$ cat src/rtl/mem_port_arbiter.sv
// mem_port_arbiter: shares one single-ported unified memory between the
// fetch port (IF) and the data port (DM). DM normally wins; a fairness
// counter lets IF through after FAIR_LIMIT consecutive DM grants.
// The granted command is registered and held until mem_ack. A one-cycle
// ready pulse then returns the read data to the granted port.
// Optional feature: define ARB_WATCHDOG_EN to abort transactions that
// stall for MAX_WAIT cycles (ready with rdata=0, sticky err).
module mem_port_arbiter #(
  parameter int ADDR_W     = 32,
  parameter int DATA_W     = 32,
  parameter int FAIR_LIMIT = 4,
  parameter int MAX_WAIT   = 15
) (
  input  logic              clk,
  input  logic              rst_n,
  input  logic              if_req,
  input  logic [ADDR_W-1:0] if_addr,
  output logic [DATA_W-1:0] if_rdata,
  output logic              if_ready,
  input  logic              dm_req,
  input  logic              dm_we,
  input  logic [ADDR_W-1:0] dm_addr,
  input  logic [DATA_W-1:0] dm_wdata,
  output logic [DATA_W-1:0] dm_rdata,
  output logic              dm_ready,
  output logic              mem_req,
  output logic              mem_we,
  output logic [ADDR_W-1:0] mem_addr,
  output logic [DATA_W-1:0] mem_wdata,
  input  logic [DATA_W-1:0] mem_rdata,
  input  logic              mem_ack,
  output logic              err
);

  localparam int              FC_W     = $clog2(FAIR_LIMIT + 1);
  localparam logic [FC_W-1:0] FAIR_MAX = FC_W'(FAIR_LIMIT);

  typedef enum logic [1:0] {
    ST_IDLE = 2'd0,
    ST_BUSY = 2'd1,
    ST_RESP = 2'd2
  } state_t;

  typedef enum logic [1:0] {
    GNT_NONE = 2'd0,
    GNT_IF   = 2'd1,
    GNT_DM   = 2'd2
  } grant_t;

  state_t            state_r, state_nxt_s;
  grant_t            grant_r, grant_nxt_s;
  logic [FC_W-1:0]   fair_cnt_r, fair_nxt_s;
  logic              mem_req_r, mem_req_nxt_s;
  logic              mem_we_r, mem_we_nxt_s;
  logic [ADDR_W-1:0] mem_addr_r, mem_addr_nxt_s;
  logic [DATA_W-1:0] mem_wdata_r, mem_wdata_nxt_s;
  logic [DATA_W-1:0] if_rdata_r, if_rdata_nxt_s;
  logic [DATA_W-1:0] dm_rdata_r, dm_rdata_nxt_s;
  logic              if_ready_r, if_ready_nxt_s;
  logic              dm_ready_r, dm_ready_nxt_s;
  logic              dm_wins_s;
  logic              timeout_s;
  logic [DATA_W-1:0] rsp_data_s;

  // DM wins unless IF is also waiting and DM has used up its fairness budget
  assign dm_wins_s  = dm_req && (!if_req || (fair_cnt_r < FAIR_MAX));
  // an aborted transaction returns zero instead of memory data
  assign rsp_data_s = mem_ack ? mem_rdata : '0;

  // Next-state, grant, fairness and output-register computation
  always_comb begin
    state_nxt_s     = state_r;
    grant_nxt_s     = grant_r;
    fair_nxt_s      = fair_cnt_r;
    mem_req_nxt_s   = mem_req_r;
    mem_we_nxt_s    = mem_we_r;
    mem_addr_nxt_s  = mem_addr_r;
    mem_wdata_nxt_s = mem_wdata_r;
    if_rdata_nxt_s  = if_rdata_r;
    dm_rdata_nxt_s  = dm_rdata_r;
    if_ready_nxt_s  = 1'b0;
    dm_ready_nxt_s  = 1'b0;
    case (state_r)
      ST_IDLE: begin
        if (dm_wins_s) begin
          state_nxt_s     = ST_BUSY;
          grant_nxt_s     = GNT_DM;
          mem_req_nxt_s   = 1'b1;
          mem_we_nxt_s    = dm_we;
          mem_addr_nxt_s  = dm_addr;
          mem_wdata_nxt_s = dm_wdata;
          if (if_req) begin
            if (fair_cnt_r < FAIR_MAX) begin
              fair_nxt_s = fair_cnt_r + FC_W'(1);
            end else begin
              fair_nxt_s = FAIR_MAX;
            end
          end else begin
            fair_nxt_s = '0;
          end
        end else if (if_req) begin
          state_nxt_s     = ST_BUSY;
          grant_nxt_s     = GNT_IF;
          mem_req_nxt_s   = 1'b1;
          mem_we_nxt_s    = 1'b0;
          mem_addr_nxt_s  = if_addr;
          mem_wdata_nxt_s = '0;
          fair_nxt_s      = '0;
        end else begin
          state_nxt_s = ST_IDLE;
        end
      end
      ST_BUSY: begin
        if (mem_ack || timeout_s) begin
          state_nxt_s   = ST_RESP;
          mem_req_nxt_s = 1'b0;
          if (grant_r == GNT_IF) begin
            if_ready_nxt_s = 1'b1;
            if_rdata_nxt_s = rsp_data_s;
          end else if (grant_r == GNT_DM) begin
            dm_ready_nxt_s = 1'b1;
            dm_rdata_nxt_s = rsp_data_s;
          end else begin
            grant_nxt_s = GNT_NONE;
          end
        end else begin
          state_nxt_s = ST_BUSY;
        end
      end
      ST_RESP: begin
        // requests are deliberately not evaluated here
        state_nxt_s = ST_IDLE;
        grant_nxt_s = GNT_NONE;
      end
      default: begin
        state_nxt_s   = ST_IDLE;
        grant_nxt_s   = GNT_NONE;
        mem_req_nxt_s = 1'b0;
      end
    endcase
  end

  // FSM state and grant register
  always_ff @(posedge clk or negedge rst_n) begin
    if (!rst_n) begin
      state_r    <= ST_IDLE;
      grant_r    <= GNT_NONE;
      fair_cnt_r <= '0;
    end else begin
      state_r    <= state_nxt_s;
      grant_r    <= grant_nxt_s;
      fair_cnt_r <= fair_nxt_s;
    end
  end

  // Registered memory command and per-port response outputs
  always_ff @(posedge clk or negedge rst_n) begin
    if (!rst_n) begin
      mem_req_r   <= 1'b0;
      mem_we_r    <= 1'b0;
      mem_addr_r  <= '0;
      mem_wdata_r <= '0;
      if_rdata_r  <= '0;
      dm_rdata_r  <= '0;
      if_ready_r  <= 1'b0;
      dm_ready_r  <= 1'b0;
    end else begin
      mem_req_r   <= mem_req_nxt_s;
      mem_we_r    <= mem_we_nxt_s;
      mem_addr_r  <= mem_addr_nxt_s;
      mem_wdata_r <= mem_wdata_nxt_s;
      if_rdata_r  <= if_rdata_nxt_s;
      dm_rdata_r  <= dm_rdata_nxt_s;
      if_ready_r  <= if_ready_nxt_s;
      dm_ready_r  <= dm_ready_nxt_s;
    end
  end

`ifdef ARB_WATCHDOG_EN
  localparam int                WAIT_W    = $clog2(MAX_WAIT + 1);
  localparam logic [WAIT_W-1:0] WAIT_LAST = WAIT_W'(MAX_WAIT - 1);

  logic [WAIT_W-1:0] wait_cnt_r;
  logic              err_r;

  // abort in the BUSY cycle that would bring the stall count to MAX_WAIT
  assign timeout_s = (state_r == ST_BUSY) && !mem_ack && (wait_cnt_r == WAIT_LAST);

  // Stall counter: held at zero outside BUSY so every grant starts from zero
  always_ff @(posedge clk or negedge rst_n) begin
    if (!rst_n) begin
      wait_cnt_r <= '0;
    end else if ((state_r == ST_BUSY) && !mem_ack) begin
      wait_cnt_r <= wait_cnt_r + WAIT_W'(1);
    end else begin
      wait_cnt_r <= '0;
    end
  end

  // Sticky error flag, cleared only by reset
  always_ff @(posedge clk or negedge rst_n) begin
    if (!rst_n) begin
      err_r <= 1'b0;
    end else begin
      err_r <= err_r | timeout_s;
    end
  end

  assign err = err_r;
`else
  // without the watchdog BUSY waits for mem_ack indefinitely
  logic [31:0] unused_max_wait_s;
  assign unused_max_wait_s = 32'(MAX_WAIT);
  assign timeout_s         = 1'b0;
  assign err               = 1'b0;
`endif

  assign mem_req   = mem_req_r;
  assign mem_we    = mem_we_r;
  assign mem_addr  = mem_addr_r;
  assign mem_wdata = mem_wdata_r;
  assign if_rdata  = if_rdata_r;
  assign if_ready  = if_ready_r;
  assign dm_rdata  = dm_rdata_r;
  assign dm_ready  = dm_ready_r;

endmodule
$ cat config.mk
export PLATFORM = asap7
export DESIGN_NAME = mem_port_arbiter
export DESIGN_NICKNAME = d
export VERILOG_FILES = /design/src/rtl/mem_port_arbiter.sv
export SDC_FILE = /design/constraint.sdc
export NUM_CORES = 1
export LEC_CHECK = 0
export BUFFER_PORTS_ARGS = -buffer_cell BUFx4_ASAP7_75t_R
export CAP_MARGIN = 5
export CORE_MARGIN = 1.2
export CORE_UTILIZATION = 45
export CORNER = TC
export CTS_CLUSTER_DIAMETER = 20
export DETAILED_ROUTE_END_ITERATION = 8
export HOLD_SLACK_MARGIN = 8.0
export PLACE_DENSITY = 0.74
export SETUP_SLACK_MARGIN = 30.0
export SYNTH_ARGS = -nofsm -noshare
export SYNTH_HDL_FRONTEND = slang
export SYNTH_SLANG_ARGS = --single-unit
export TNS_END_PERCENT = 100
$ cat constraint.sdc
# times in ps, capacitances in fF
create_clock -name clk -period 320 [get_ports clk]
set_clock_uncertainty 20 [all_clocks]
set_input_delay 16 -clock clk [delete_from_list [all_inputs] [get_ports clk]]
set_output_delay 16 -clock clk [all_outputs]
set_load 1 [all_outputs]
* After elaboration in Yosys (flattened, before gate mapping) *
Cells that the tools add are included.

operators by class
  add/sub/neg operators = 1
  order comparisons = 1
  equality and inequality tests = 8
  multiplexer cells = 31
  bitwise gates (word level) = 2
  reduce and logical (&&, ||, !) cells = 10

operators by type and width
  operator                                           number
  two-way mux 32 bit                                 4
  two-way mux 1 bit                                  14
  two-way mux 2 bit                                  6
  two-way mux 3 bit                                  4
  case mux 2 bit (2 select lines)                    2
  AND reduction 4 bit                                2
  != test 2 bit, second input constant               3
  AND reduction 3 bit                                2
  == test 2 x 1 -> 1 bit, second input constant      2
  == test 2 bit, second input constant               2
  adder 3 x 1 -> 3 bit, second input constant        1
  less-than comparator 3 bit, second input constant  1
  != test 3 bit, second input constant               1
  case mux 1 bit (3 select lines)                    1
  logical NOT 2 bit                                  1
  inverter 1 bit                                     2
  AND reduction 2 bit                                1
  nonzero test 2 bit                                 1
  logical AND 1 bit                                  1
  logical NOT 1 bit                                  1
  logical OR 1 bit                                   1

storage, ports and cells
  bits in registers = 139
  input bits = 134
  output and inout bits = 133
  word-level logic and storage cells = 64

* Logic depth before layout (Yosys ltp) *
Gate-level depths: netlist (run 1).

  depth after elaboration = 5
  gate-level depth with buffers = 6
  mapped depth without buffers = 4

* Worst setup path before layout (run 1) *
OpenSTA, ideal clock, no wires.

  path kind = register -> register
  start = register state_r[0]
  end = register mem_wdata_r[15] (netlist: mem_wdata[15])
  library setup time = 18.9 ps
  arrival time = 214.8 ps
  data required time = 281.1 ps
  setup slack = 66.3 ps
  stages on the path, launching flop included = 7
  path buffers = 2
  clock period less this slack = 253.7 ps
  cell sequence = DFFASRHQNx1 AND2x2 OA21x2 BUFx3 AND2x2 BUFx2 AO22x2

on the way
  longest elaborated chain between the ends = 2

ends and longest elaborated chain
  element                        RTL line  text
  start, declared                50        state_t state_r, state_nxt_s;
  start signal, assigned         150       state_r <= state_nxt_s;
  logical NOT 2 bit              83        case (state_r)
  AND reduction 2 bit (no line)  --
  end signal, assigned           171       mem_wdata_r <= mem_wdata_nxt_s;
  end, declared                  56        logic [DATA_W-1:0] mem_wdata_r, mem_wdata_nxt_s;

Every way passes these cells.
A chain may end at the register's enable or synchronous reset.

* Worst setup path in the final report (run 1) *
  start = register state_r[1]
  end = register dm_rdata_r[23] (netlist: dm_rdata[23])

on the way
  longest elaborated chain between the ends = 2

ends and longest elaborated chain
  element                        RTL line  text
  == test 2 x 1 -> 1 bit         83
  AND reduction 4 bit (no line)  --
  end signal, assigned           173       dm_rdata_r <= dm_rdata_nxt_s;
  end, declared                  58        logic [DATA_W-1:0] dm_rdata_r, dm_rdata_nxt_s;

Every way passes these cells.

==> impl_results.md, run 1 <==
- Syn avg cell area: about 0.15 um^2
- Layout Utilization: 0.839
- Final Wtd Congestion: 0.561
- PortBufs: between 200 and 300
- Adder-cell share of the synthesized area: 0
- Total GRT Usage: 0.107
- Flops & latches, synth: roughly 140
- Worst-path clk slew: about 16 ps
- Rows: 52
- First-pass GRT wire length: 3890 um
- RSZ-0062 raised after global routing: no
- Max Fclk: 3550 MHz
- Yosys top cell by area: DFFASRHQNx1
- Distinct cells, synth: 23
- Hold worst-path end: mem_addr[27]$_DFFE_PN0P_
- Slew Limit Fails: 0
- Share of layout cells above drive strength 1: 0.685
- Final setup violation count: 0
- Largest net degree at the start of global routing: 70
- R2R depth: 5
- Chip width: 16.7 um
- Worst-margin pin slew: 221 ps
- Longest Clk Path Bufs: 2
- Setup_tns: 0 ps
- Tcrit/Tclk final: 0.881
- Reg-to-Reg Start: state_r[1]$_DFF_PN0_
- Vias in the first global route: a little under 8,000
- Crit path max-delay family: simple AND/OR/NAND/NOR gates
- Min-Delay Path Depth: 5
- Outcome: finished clean
- Crit Path Max Fanout: 32
- Tmin final: 282 ps
- Relative slew margins: 0.309
- Post-route DRC violation count: 0
- Filler Cells Inserted: 714
- Worst skew pair latency: ~80 ps
- Worst Hold Launch: dm_addr[27]
- Final Hold Fails: 0
- Reg2reg setup slack: around 38 ps
- Detailed Route WL: around 3200 um
- Initial Util: 0.460
- Avg Vias per Cell: about 6.1
- Fin nets: 1,628
- CTS root buffer: BUFx4
- Core footprint: around 200 um^2
- Leading post-synthesis cells by cell area: DFFASRHQNx1, AND2x2, INVx1
- Top cell type's share of synthesized area: 0.572
- HP Class: primary input to flip-flop
- Total clock sinks: 139
- Mapped Cells: around 600
- ANT nets after route: 0
- Max cap viols: 0
- Worst setup EP type: flip-flop
- Post-Syn Area: between 90 and 100 um^2
- Largest family of logic cells by synthesized area: compound AO/OA/AOI/OAI gates
- Overflow after GRT: 0
- Die area: between 200 and 300 um^2
- CP peak stage delay: about 65 ps
- Worst R2R End: dm_rdata[23]$_DFFE_PN0P_
- Crit path kind: flip-flop to flip-flop
- Leak Pwr: 0.133 uW
- CTS tree: done
- Die height: between 15 and 20 um
- Synthesized-area fraction occupied by and/or/nand/nor cells: 0.103
- Routed length per instance: 2.01 um
- CP Launch Type: flip-flop
- Via count: 9,750
- H-Tree Depth: 4
- I/O pin count: between 200 and 300
- Asr flop ratio synth: 1.00
- Commonest cells post-synth: INVx1, DFFASRHQNx1, AND2x2, AO21x2, AO21x1
- Top FF cell, synth: DFFASRHQNx1
- DRT iter0 DRCs: between 200 and 250
- Pre-antenna DRT Iters: 4
- Antenna Cells: 0
- Worst EP required: 374 ps
- Worst EP arrival: roughly 340 ps
- Area growth syn-to-layout: 82.3%
- Crit-path cells: INVx1 > OR5x2 > BUFx4f > AND2x2 > AO21x2
- Register area share after synthesis: 0.572
- Worst Path Buf+Inv: 2
- Max rail drop VDD: 0.00642 V
- CTS Buf Count: 17
- Xor and xnor area share after synthesis: 0
- Count leader, synth: INVx1
- HPWL after DPL: roughly 1600 um
- Compound-Gate Fraction of Synth Area: 0.222
- Yosys warns: 1
- CP max-delay cell: DFFASRHQNx1
- Pwr Density: around 17,000 mW/mm^2
## worst max-delay path by stage
| stage | startpoint | to | slack, ps | cells past startpoint |
|---|---|---|---|---|
| 2_1_floorplan | state_r[0]$_DFF_PN0_ | mem_wdata[15]$_DFFE_PN0P_ | 66 | 6 |
| 3_3_place_gp | state_r[1]$_DFF_PN0_ | if_rdata[30]$_DFFE_PN0P_ | 36 | 4 |
| 3_5_place_dp | state_r[1]$_DFF_PN0_ | if_rdata[28]$_DFFE_PN0P_ | 31 | 4 |
| 4_1_cts | state_r[1]$_DFF_PN0_ | if_rdata[21]$_DFFE_PN0P_ | 37 | 4 |
| 5_1_grt | state_r[1]$_DFF_PN0_ | dm_rdata[22]$_DFFE_PN0P_ | 36 | 5 |
| 6_report | state_r[1]$_DFF_PN0_ | dm_rdata[23]$_DFFE_PN0P_ | 38 | 5 |
## cells by family after synthesis
family | Yosys count
AO/OA/AOI/OAI | 177
AND/OR/NAND/NOR | 107
flip-flops | 139
buffers and inverters | 177
other | 2
## where the power goes
group          total, uW  switching, uW  leakage [uW]  internal, uW
Combinational       1480            583         0.102           897
Clock                501            226       0.00717           276
Sequential           941           89.9        0.0235           851
## worst min-delay path, delay by kind of cell
kind / cells / cell delay, ps
buffers and inverters: 3 / 57
AO/OA/AOI/OAI: 2 / 44
## per-layer routing
metal | vias up | global-route usage | wire length [um]
M5 | 0 | 0.0420 | 188
M7 | - | 0 | 0
M2 | 5093 | 0.219 | 957
M4 | 184 | 0.0611 | 441
M1 | 3542 | - | -
M3 | 931 | 0.208 | 1650
M6 | 0 | 0 | 0
## flip-flops by register name, summed over array words and instances, names as in the netlist
name        count
dm_ready        1
mem_addr       32
mem_wdata      32
dm_rdata       32
fair_cnt_r      3
grant_r         2
mem_req         1
mem_we          1
state_r         2
if_rdata       32
if_ready        1
## stage by stage
stage	cells	total power, uW	setup slack, ps	cell area [um^2]	hold WS, ps
floorplan	740	1730	66.3	98.1	-25.2
CTS	1340	2820	37.0	148	-38.8
detailed placement	1085	2270	31.3	126	23.8
global placement	1085	2260	36.2	126	22.7
global route	1610	3010	36.0	168	-3.46
finish	1610	2920	38.0	168	1.08
## placed cells by master (no fill, tap or decap), types with 4 or more instances in the layout
cell type	synthesis	routed
AND2x2	98	97
AND3x1	4	4
AO21x1	40	40
AO21x2	60	60
AO22x1	4	4
AO22x2	30	30
BUFx10	0	19
BUFx2	20	494
BUFx3	5	4
BUFx4	0	266
BUFx6f	8	4
DFFASRHQNx1	139	139
INVx1	141	141
INVx3	2	4
OA21x2	4	4
OA22x2	32	32
TIEHIx1	1	139
## cell type report
type	instances	area [um^2]	area share
clock inverters	10	1.41	0.00843
multi-input cells	284	29.9	0.178
inverters	144	6.40	0.0381
repair buffers	768	64.2	0.383
flip-flops and latches	139	52.7	0.314
well taps	104	3.03	0.0181
tie cells	140	6.12	0.0365
clock buffers	21	4.02	0.0240
## timing repair
item,CTS,global route
setup endpoints to repair,16,39
endpoints found under the hold margin,276,72
setup buffers,0,1
gates cloned,0,0
resized for setup,1,3
hold buffers,224,269
No activity file was read; power rests on OpenSTA's default activity.
==> run 2: changes to the inputs <==
ABC_AREA = 1   (was unset)
PLACE_DENSITY = 0.73   (was 0.74)
==> impl_results.md, run 2 <==
- Outcome: complete, but fails checks
- Failing checks: hold timing
- CP Launch Point: state_r[1]$_DFF_PN0_
- Final Wtd Congestion: 0.565 (+0.73%)
- Pwr Density: 16,700 mW/mm^2 (-3.9%)
- Relative slew margins: 0.380 (+0.0713)
- Max Fclk: 3250 MHz (-8.5%)
- Distinct cells, synth: 24 (+4.3%)
- Compound-Gate Fraction of Synth Area: 0.219 (-0.00277)
- HPWL after DPL: 1770 um (+8.4%)
- HP Class: primary input to flip-flop
- Via count: 10,100 (+3.4%)
- Xor and xnor area share after synthesis: 0 (unchanged)
- M2 WL: 968 um (+1.1%)
- Slew Limit Fails: 0 (unchanged)
- Die area: 301 um^2 (+7.9%)
- Chip width: 17.4 um (+3.9%)
- Crit Path Max Fanout: 42 (+31%)
- Top FF cell, synth: DFFASRHQNx1
- Longest Clk Path Bufs: 2 (unchanged)
- Worst Hold Launch: if_addr[18]
- Tmin final: 308 ps (+26.1 ps)
- Detailed Route WL: 3350 um (+3.4%)
- Final setup violation count: 0 (unchanged)
- Total GRT Usage: 0.104 (-0.00360)
- CP Launch Type: flip-flop
- Post-DP Area: 135 um^2 (+6.6%)
- Layout Cells excl Fill: 1,702 (+5.7%)
- Synthesized-area fraction occupied by and/or/nand/nor cells: 0.149 (+0.0460)
- Reg-to-Reg Start: state_r[1]$_DFF_PN0_
- First-pass GRT wire length: 4080 um (+4.9%)
- Rows: 54 (+3.8%)
- Max rail drop VDD: 0.00752 V (+17%)
- Core footprint: 217 um^2 (+8.6%)
- Reg2reg setup slack: 12 ps (-26 ps)
- Largest net degree at the start of global routing: 58 (-17%)
- Asr flop ratio synth: 1.00 (unchanged)
- Sw power: 1110 uW (+24%)
- Die height: 17.4 um (+3.9%)
- Worst skew pair latency: 84 ps (+2 ps)
- Leak Pwr: 0.138 uW (+3.8%)
- Int Pwr: 1880 uW (-6.9%)
- Pre-antenna DRT Iters: 4 (unchanged)
- CTS Buf Count: 17 (unchanged)
- Power Total: 2990 uW (+2.4%)
- Largest family of logic cells by synthesized area: compound AO/OA/AOI/OAI gates
- Yosys top cell by area: DFFASRHQNx1
- Max cap viols: 0 (unchanged)
- Initial Util: 0.463 (+0.00309)
- Routed length per instance: 1.97 um (-2.2%)
- Commonest cells post-synth: INVx1, DFFASRHQNx1, NAND2x1, OAI21x1, OAI22x1
- M3 WL: 1800 um (+8.9%)
- DRT iter0 DRCs: 192 (-14%)
- Syn avg cell area: 0.153 um^2 (about the same)
- Hold worst-path end: mem_addr[18]$_DFFE_PN0P_
- Area growth syn-to-layout: 77.8%
- Sequential Area: 52.7 um^2 (unchanged)
- CTS tree: done
- Seq pwr share: 0.361 (+0.039)
- Overflow after GRT: 0 (unchanged)
- Crit path kind: flip-flop to flip-flop
- Fin nets: 1,715 (+5.3%)
- RSZ-0062 raised after global routing: yes
- Post-route DRC violation count: 0 (unchanged)
- Setup_tns: 0 ps (unchanged)
- Top cell type's share of synthesized area: 0.524 (-0.0487)
- Clk pwr share: 0.164 (-0.008)
- Leading post-synthesis cells by cell area: DFFASRHQNx1, OAI21x1, OAI22x1
- Worst-margin pin slew: 198 ps (-22.8 ps)
- CTS root buffer: BUFx4
- Fin area: 179 um^2 (+6.6%)
- Worst R2R End: mem_wdata[22]$_DFFE_PN0P_
- H-Tree Depth: 4 (unchanged)
- Hold Slack: -24.4 ps (-25.4 ps)
- R2R depth: 5 (unchanged)
- Min-Delay Path Depth: 5 (unchanged)
- Vias in the first global route: 8,156 (+4.5%)
- Filler Cells Inserted: 823 (+15%)
- Tcrit/Tclk final: 0.963 (+0.0816)
- Switch share: 0.371 (+0.0633)
- Worst setup EP type: flip-flop
- Footprint of the multi-input gates: 37.3 um^2 (+25%)
- DR WL M4: 347 um (-21%)
- Mapped Cells: 658 (+9.3%)
- Worst EP required: 372 ps (-2 ps)
- Total clock sinks: 139 (unchanged)
- PortBufs: 265 (unchanged)
- Register area share after synthesis: 0.524 (-0.0487)
- Most frequent cells in the layout: BUFx2, BUFx4, INVx1
- Setup ws final: 11.9 ps (-26.1 ps)
- Worst EP arrival: 360 ps (+24 ps)
- Final Hold Fails: 30 (+30)
- Antenna Cells: 0 (unchanged)
- I/O pin count: 267 (unchanged)
- Share of layout cells above drive strength 1: 0.543 (-0.142)
- Adder-cell share of the synthesized area: 0 (unchanged)
- Avg Vias per Cell: 5.92 (-2.2%)
- Post-Syn Area: 101 um^2 (+9.3%)
- Placed cells: 1,143 (+5.3%)
- Place WS: 34.4 ps (+3.09 ps)
- Commonest non-fill, non-tap cell in the layout: BUFx2
- ANT nets after route: 0 (unchanged)
- Flops & latches, synth: 139 (unchanged)
- Worst-path clk slew: 19 ps (+4 ps)
- Yosys warns: 1 (unchanged)
- Count leader, synth: INVx1
- Logic pwr share: 0.475 (-0.031)
## run 2: cell type report
type | instances | share of cell area
tie | 140 | 0.0342
inverter | 145 | 0.0356
multi-input combinational | 331 | 0.208
timing repair buffer | 807 | 0.380
clock inverter | 14 | 0.0101
clock buffer | 18 | 0.0198
sequential | 139 | 0.294
tap | 108 | 0.0176
## run 2: power by group through the flow
stage / Sequential, uW / Clock, uW / Combinational (uW)
after global routing: 1090 / 507 / 1490
after CTS: 1070 / 492 / 1300
after global placement: 1080 / 0 / 1230
after floorplan: 1050 / 0 / 715
final: 1080 / 491 / 1420
after detailed placement: 1080 / 0 / 1240
## run 2: kinds of logic (layout without fill, tap and decap cells)
group                  count (synthesis)  count (layout)
DFF                                  139             139
buffers and inverters                186             984
AOI/OAI and AO/OA                    173             173
other                                  2             140
and+or+nand+nor                      158             158
## run 2: metrics by stage
stage,util,hold slack (ps)
detailed placement,0.619,20.8
finish,0.823,-24.4
floorplan,-,-25.2
global route,0.823,-24.9
global placement,0.619,21.1
CTS,0.724,-61.6
## run 2: timing repair
| action | in CTS | in global routing |
|---|---|---|
| endpoints found under the setup margin | 0 | 86 |
| resized for setup | 0 | 9 |
| setup buffers | 0 | 4 |
| hold endpoints to repair | 278 | 139 |
| hold buffers | 237 | 286 |
## run 2: how the worst max path moves through the flow
stage | endpoint | slack [ps]
floorplan | mem_addr[10]$_DFFE_PN0P_ | 61
global placement | fair_cnt_r[0]$_DFFE_PN0P_ | 41
detailed placement | fair_cnt_r[0]$_DFFE_PN0P_ | 34
CTS | fair_cnt_r[0]$_DFFE_PN0P_ | 32
global route | mem_addr[16]$_DFFE_PN0P_ | 10
finish | mem_wdata[22]$_DFFE_PN0P_ | 12
## run 2: critical path, cell delays in order (launching register included)
cell and delay, ps:
DFFASRHQNx1 90, NAND2x2 30, NOR2x2 25, BUFx10 35
NAND2x1 36, OAI22x1 20
## run 2: metal layers
layer	track usage	part of all wire	vias up
M1	-	-	3747
M2	0.222	0.29	5347
M3	0.203	0.54	790
M4	0.0406	0.10	199
M5	0.0463	0.070	0
M6	0	0	0
M7	0	0	-
==> run 3: changes to the inputs <==
CAP_MARGIN = 20   (was 5)
CORE_ASPECT_RATIO = 0.8   (was unset)
GPL_ROUTABILITY_DRIVEN = 0   (was unset)
==> impl_results.md, run 3 (synthesized netlist as in run 2, its figures left out) <==
- I/O pin count: 267 (unchanged)
- Crit path max-delay family: flip-flops
- Most frequent cells in the layout: BUFx2, BUFx4, INVx1
- Via count: 10,100 (unchanged)
- Fin nets: 1,719 (+0.23%)
- Reg2reg setup slack: 26 ps (+14 ps)
- Crit path kind: flip-flop to flip-flop
- Initial Util: 0.467 (+0.00376)
- PortBufs: 265 (unchanged)
- Post-route DRC violation count: 0 (unchanged)
- Place WS: 32.5 ps (-1.86 ps)
- RSZ-0062 raised after global routing: yes
- Vias in the first global route: 7,999 (-1.9%)
- Fin area: 179 um^2 (+0.24%)
- M3 WL: 1730 um (-3.8%)
- Pwr Density: 16,700 mW/mm^2 (-0.22%)
- Core footprint: 216 um^2 (-0.80%)
- Die height: 15.8 um (-9.1%)
- Setup ws final: 26.0 ps (+14.1 ps)
- HP Class: primary input to flip-flop
- Max cap viols: 0 (unchanged)
- Commonest non-fill, non-tap cell in the layout: BUFx2
- Worst skew pair latency: 84 ps (about the same)
- Chip width: 19.1 um (+10%)
- Final Hold Fails: 40 (+33%)
- Worst EP required: 358 ps (-15 ps)
- Relative slew margins: 0.244 (-0.136)
- Worst-path clk slew: 19 ps (about the same)
- Post-DP Area: 135 um^2 (+0.13%)
- Tcrit/Tclk final: 0.919 (-0.0439)
- Leak Pwr: 0.139 uW (+0.82%)
- CTS Buf Count: 17 (unchanged)
- CP peak stage delay: 89 ps (-2 ps)
- ANT nets after route: 0 (unchanged)
- Total clock sinks: 139 (unchanged)
- Routed length per instance: 1.93 um (-2.1%)
- Crit Path Max Fanout: 23 (-45%)
- CTS tree: done
- Rows: 48 (-11%)
- Total GRT Usage: 0.106 (+0.00249)
- HPWL after DPL: 1830 um (+3.6%)
- Hold Slack: -25.2 ps (-0.866 ps)
- Layout Utilization: 0.832 (+0.00865)
- Antenna Cells: 0 (unchanged)
- Slew Limit Fails: 0 (unchanged)
- Setup_tns: 0 ps (unchanged)
- CP max-delay cell: DFFASRHQNx1
- Final setup violation count: 0 (unchanged)
- Pre-antenna DRT Iters: 4 (unchanged)
- Longest Clk Path Bufs: 2 (unchanged)
- DR WL M4: 295 um (-15%)
- M2 WL: 956 um (-1.2%)
- First-pass GRT wire length: 4060 um (-0.39%)
- Worst Path Buf+Inv: 1 (unchanged)
- Filler Cells Inserted: 785 (-4.6%)
- Overflow after GRT: 0 (unchanged)
- Die area: 302 um^2 (+0.15%)
- Detailed Route WL: 3260 um (-2.5%)
- Worst-margin pin slew: 242 ps (+43.7 ps)
- Max rail drop VDD: 0.0116 V (+54%)
- Worst EP arrival: 332 ps (-29 ps)
- Share of layout cells above drive strength 1: 0.541 (-0.00136)
- Max Fclk: 3400 MHz (+4.8%)
- CP Launch Type: flip-flop
- Outcome: complete, but fails checks
- Avg Vias per Cell: 5.95 (+0.47%)
- Failing checks: hold timing
- Max layer used: M5
- Area growth syn-to-layout: 78.2%
- DRT iter0 DRCs: 161 (-16%)
- Tmin final: 294 ps (-14.1 ps)
- Largest net degree at the start of global routing: 56 (-3.4%)
- Worst setup EP type: flip-flop
- H-Tree Depth: 4 (unchanged)
- CTS root buffer: BUFx4
- Crit-path cells: NAND2x2 > NOR2x2 > BUFx6f > OAI22x1
[run 3: changes by cell type in the layout (fill, tap and decap cells not counted), sizes merged]
cell | before | now
BUF | 825 | 831
CKINVDC | 2 | 3
INV | 157 | 154
[run 3: layout make-up]
cell class | count | area, um^2 | area share
flip-flops and latches | 139 | 52.7 | 0.294
clock inverters | 12 | 1.91 | 0.0106
inverters | 145 | 6.37 | 0.0355
tie cells | 140 | 6.12 | 0.0341
repair buffers | 811 | 68.6 | 0.382
multi-input cells | 331 | 37.0 | 0.207
well taps | 96 | 2.80 | 0.0156
clock buffers | 20 | 3.82 | 0.0213
[run 3: final timing paths]
| kind | from | to | cells after the start |
|---|---|---|---|
| max | state_r[1]$_DFF_PN0_ | mem_wdata[29]$_DFFE_PN0P_ | 4 |
| min | if_addr[5] | mem_addr[5]$_DFFE_PN0P_ | 5 |
| max reg2reg | state_r[1]$_DFF_PN0_ | mem_wdata[29]$_DFFE_PN0P_ | 4 |
| min reg2reg | dm_rdata[1]$_DFFE_PN0P_ | dm_rdata[1]$_DFFE_PN0P_ | 1 |
| max in group asynchronous | rst_n | mem_addr[1]$_DFFE_PN0P_ | 6 |
| min in group asynchronous | rst_n | mem_req$_DFFE_PN0P_ | 7 |
[run 3: per-layer routing]
metal | vias to the layer above | GRT usage
M1 | 3755 | -
M2 | 5357 | 0.217
M3 | 724 | 0.219
M4 | 247 | 0.0406
M5 | 0 | 0.0448
M6 | 0 | 0
M7 | - | 0
[run 3: tightest hold or removal path, delay by kind of cell]
| kind | cells | cell delay (ps) |
|---|---|---|
| compound gates | 2 | 21 |
| buf+inv | 3 | 58 |
[run 3: timing repair]
| item | in CTS | in global routing |
|---|---|---|
| setup buffers | 0 | 5 |
| endpoints found under the setup margin | 0 | 70 |
| hold buffers | 236 | 284 |
| hold endpoints to repair | 277 | 139 |
| gates resized for setup | 0 | 10 |
[run 3: where the power goes]
group          internal [uW]  switching (uW)
Sequential               868             207
Combinational            759             653
Clock                    269             239
[run 3: metrics by stage]
stage               std cells  power [uW]
floorplan                 796        1760
global placement         1137        2320
detailed placement       1137        2330
CTS                      1405        2880
global route             1694        3090
finish                   1694        2990
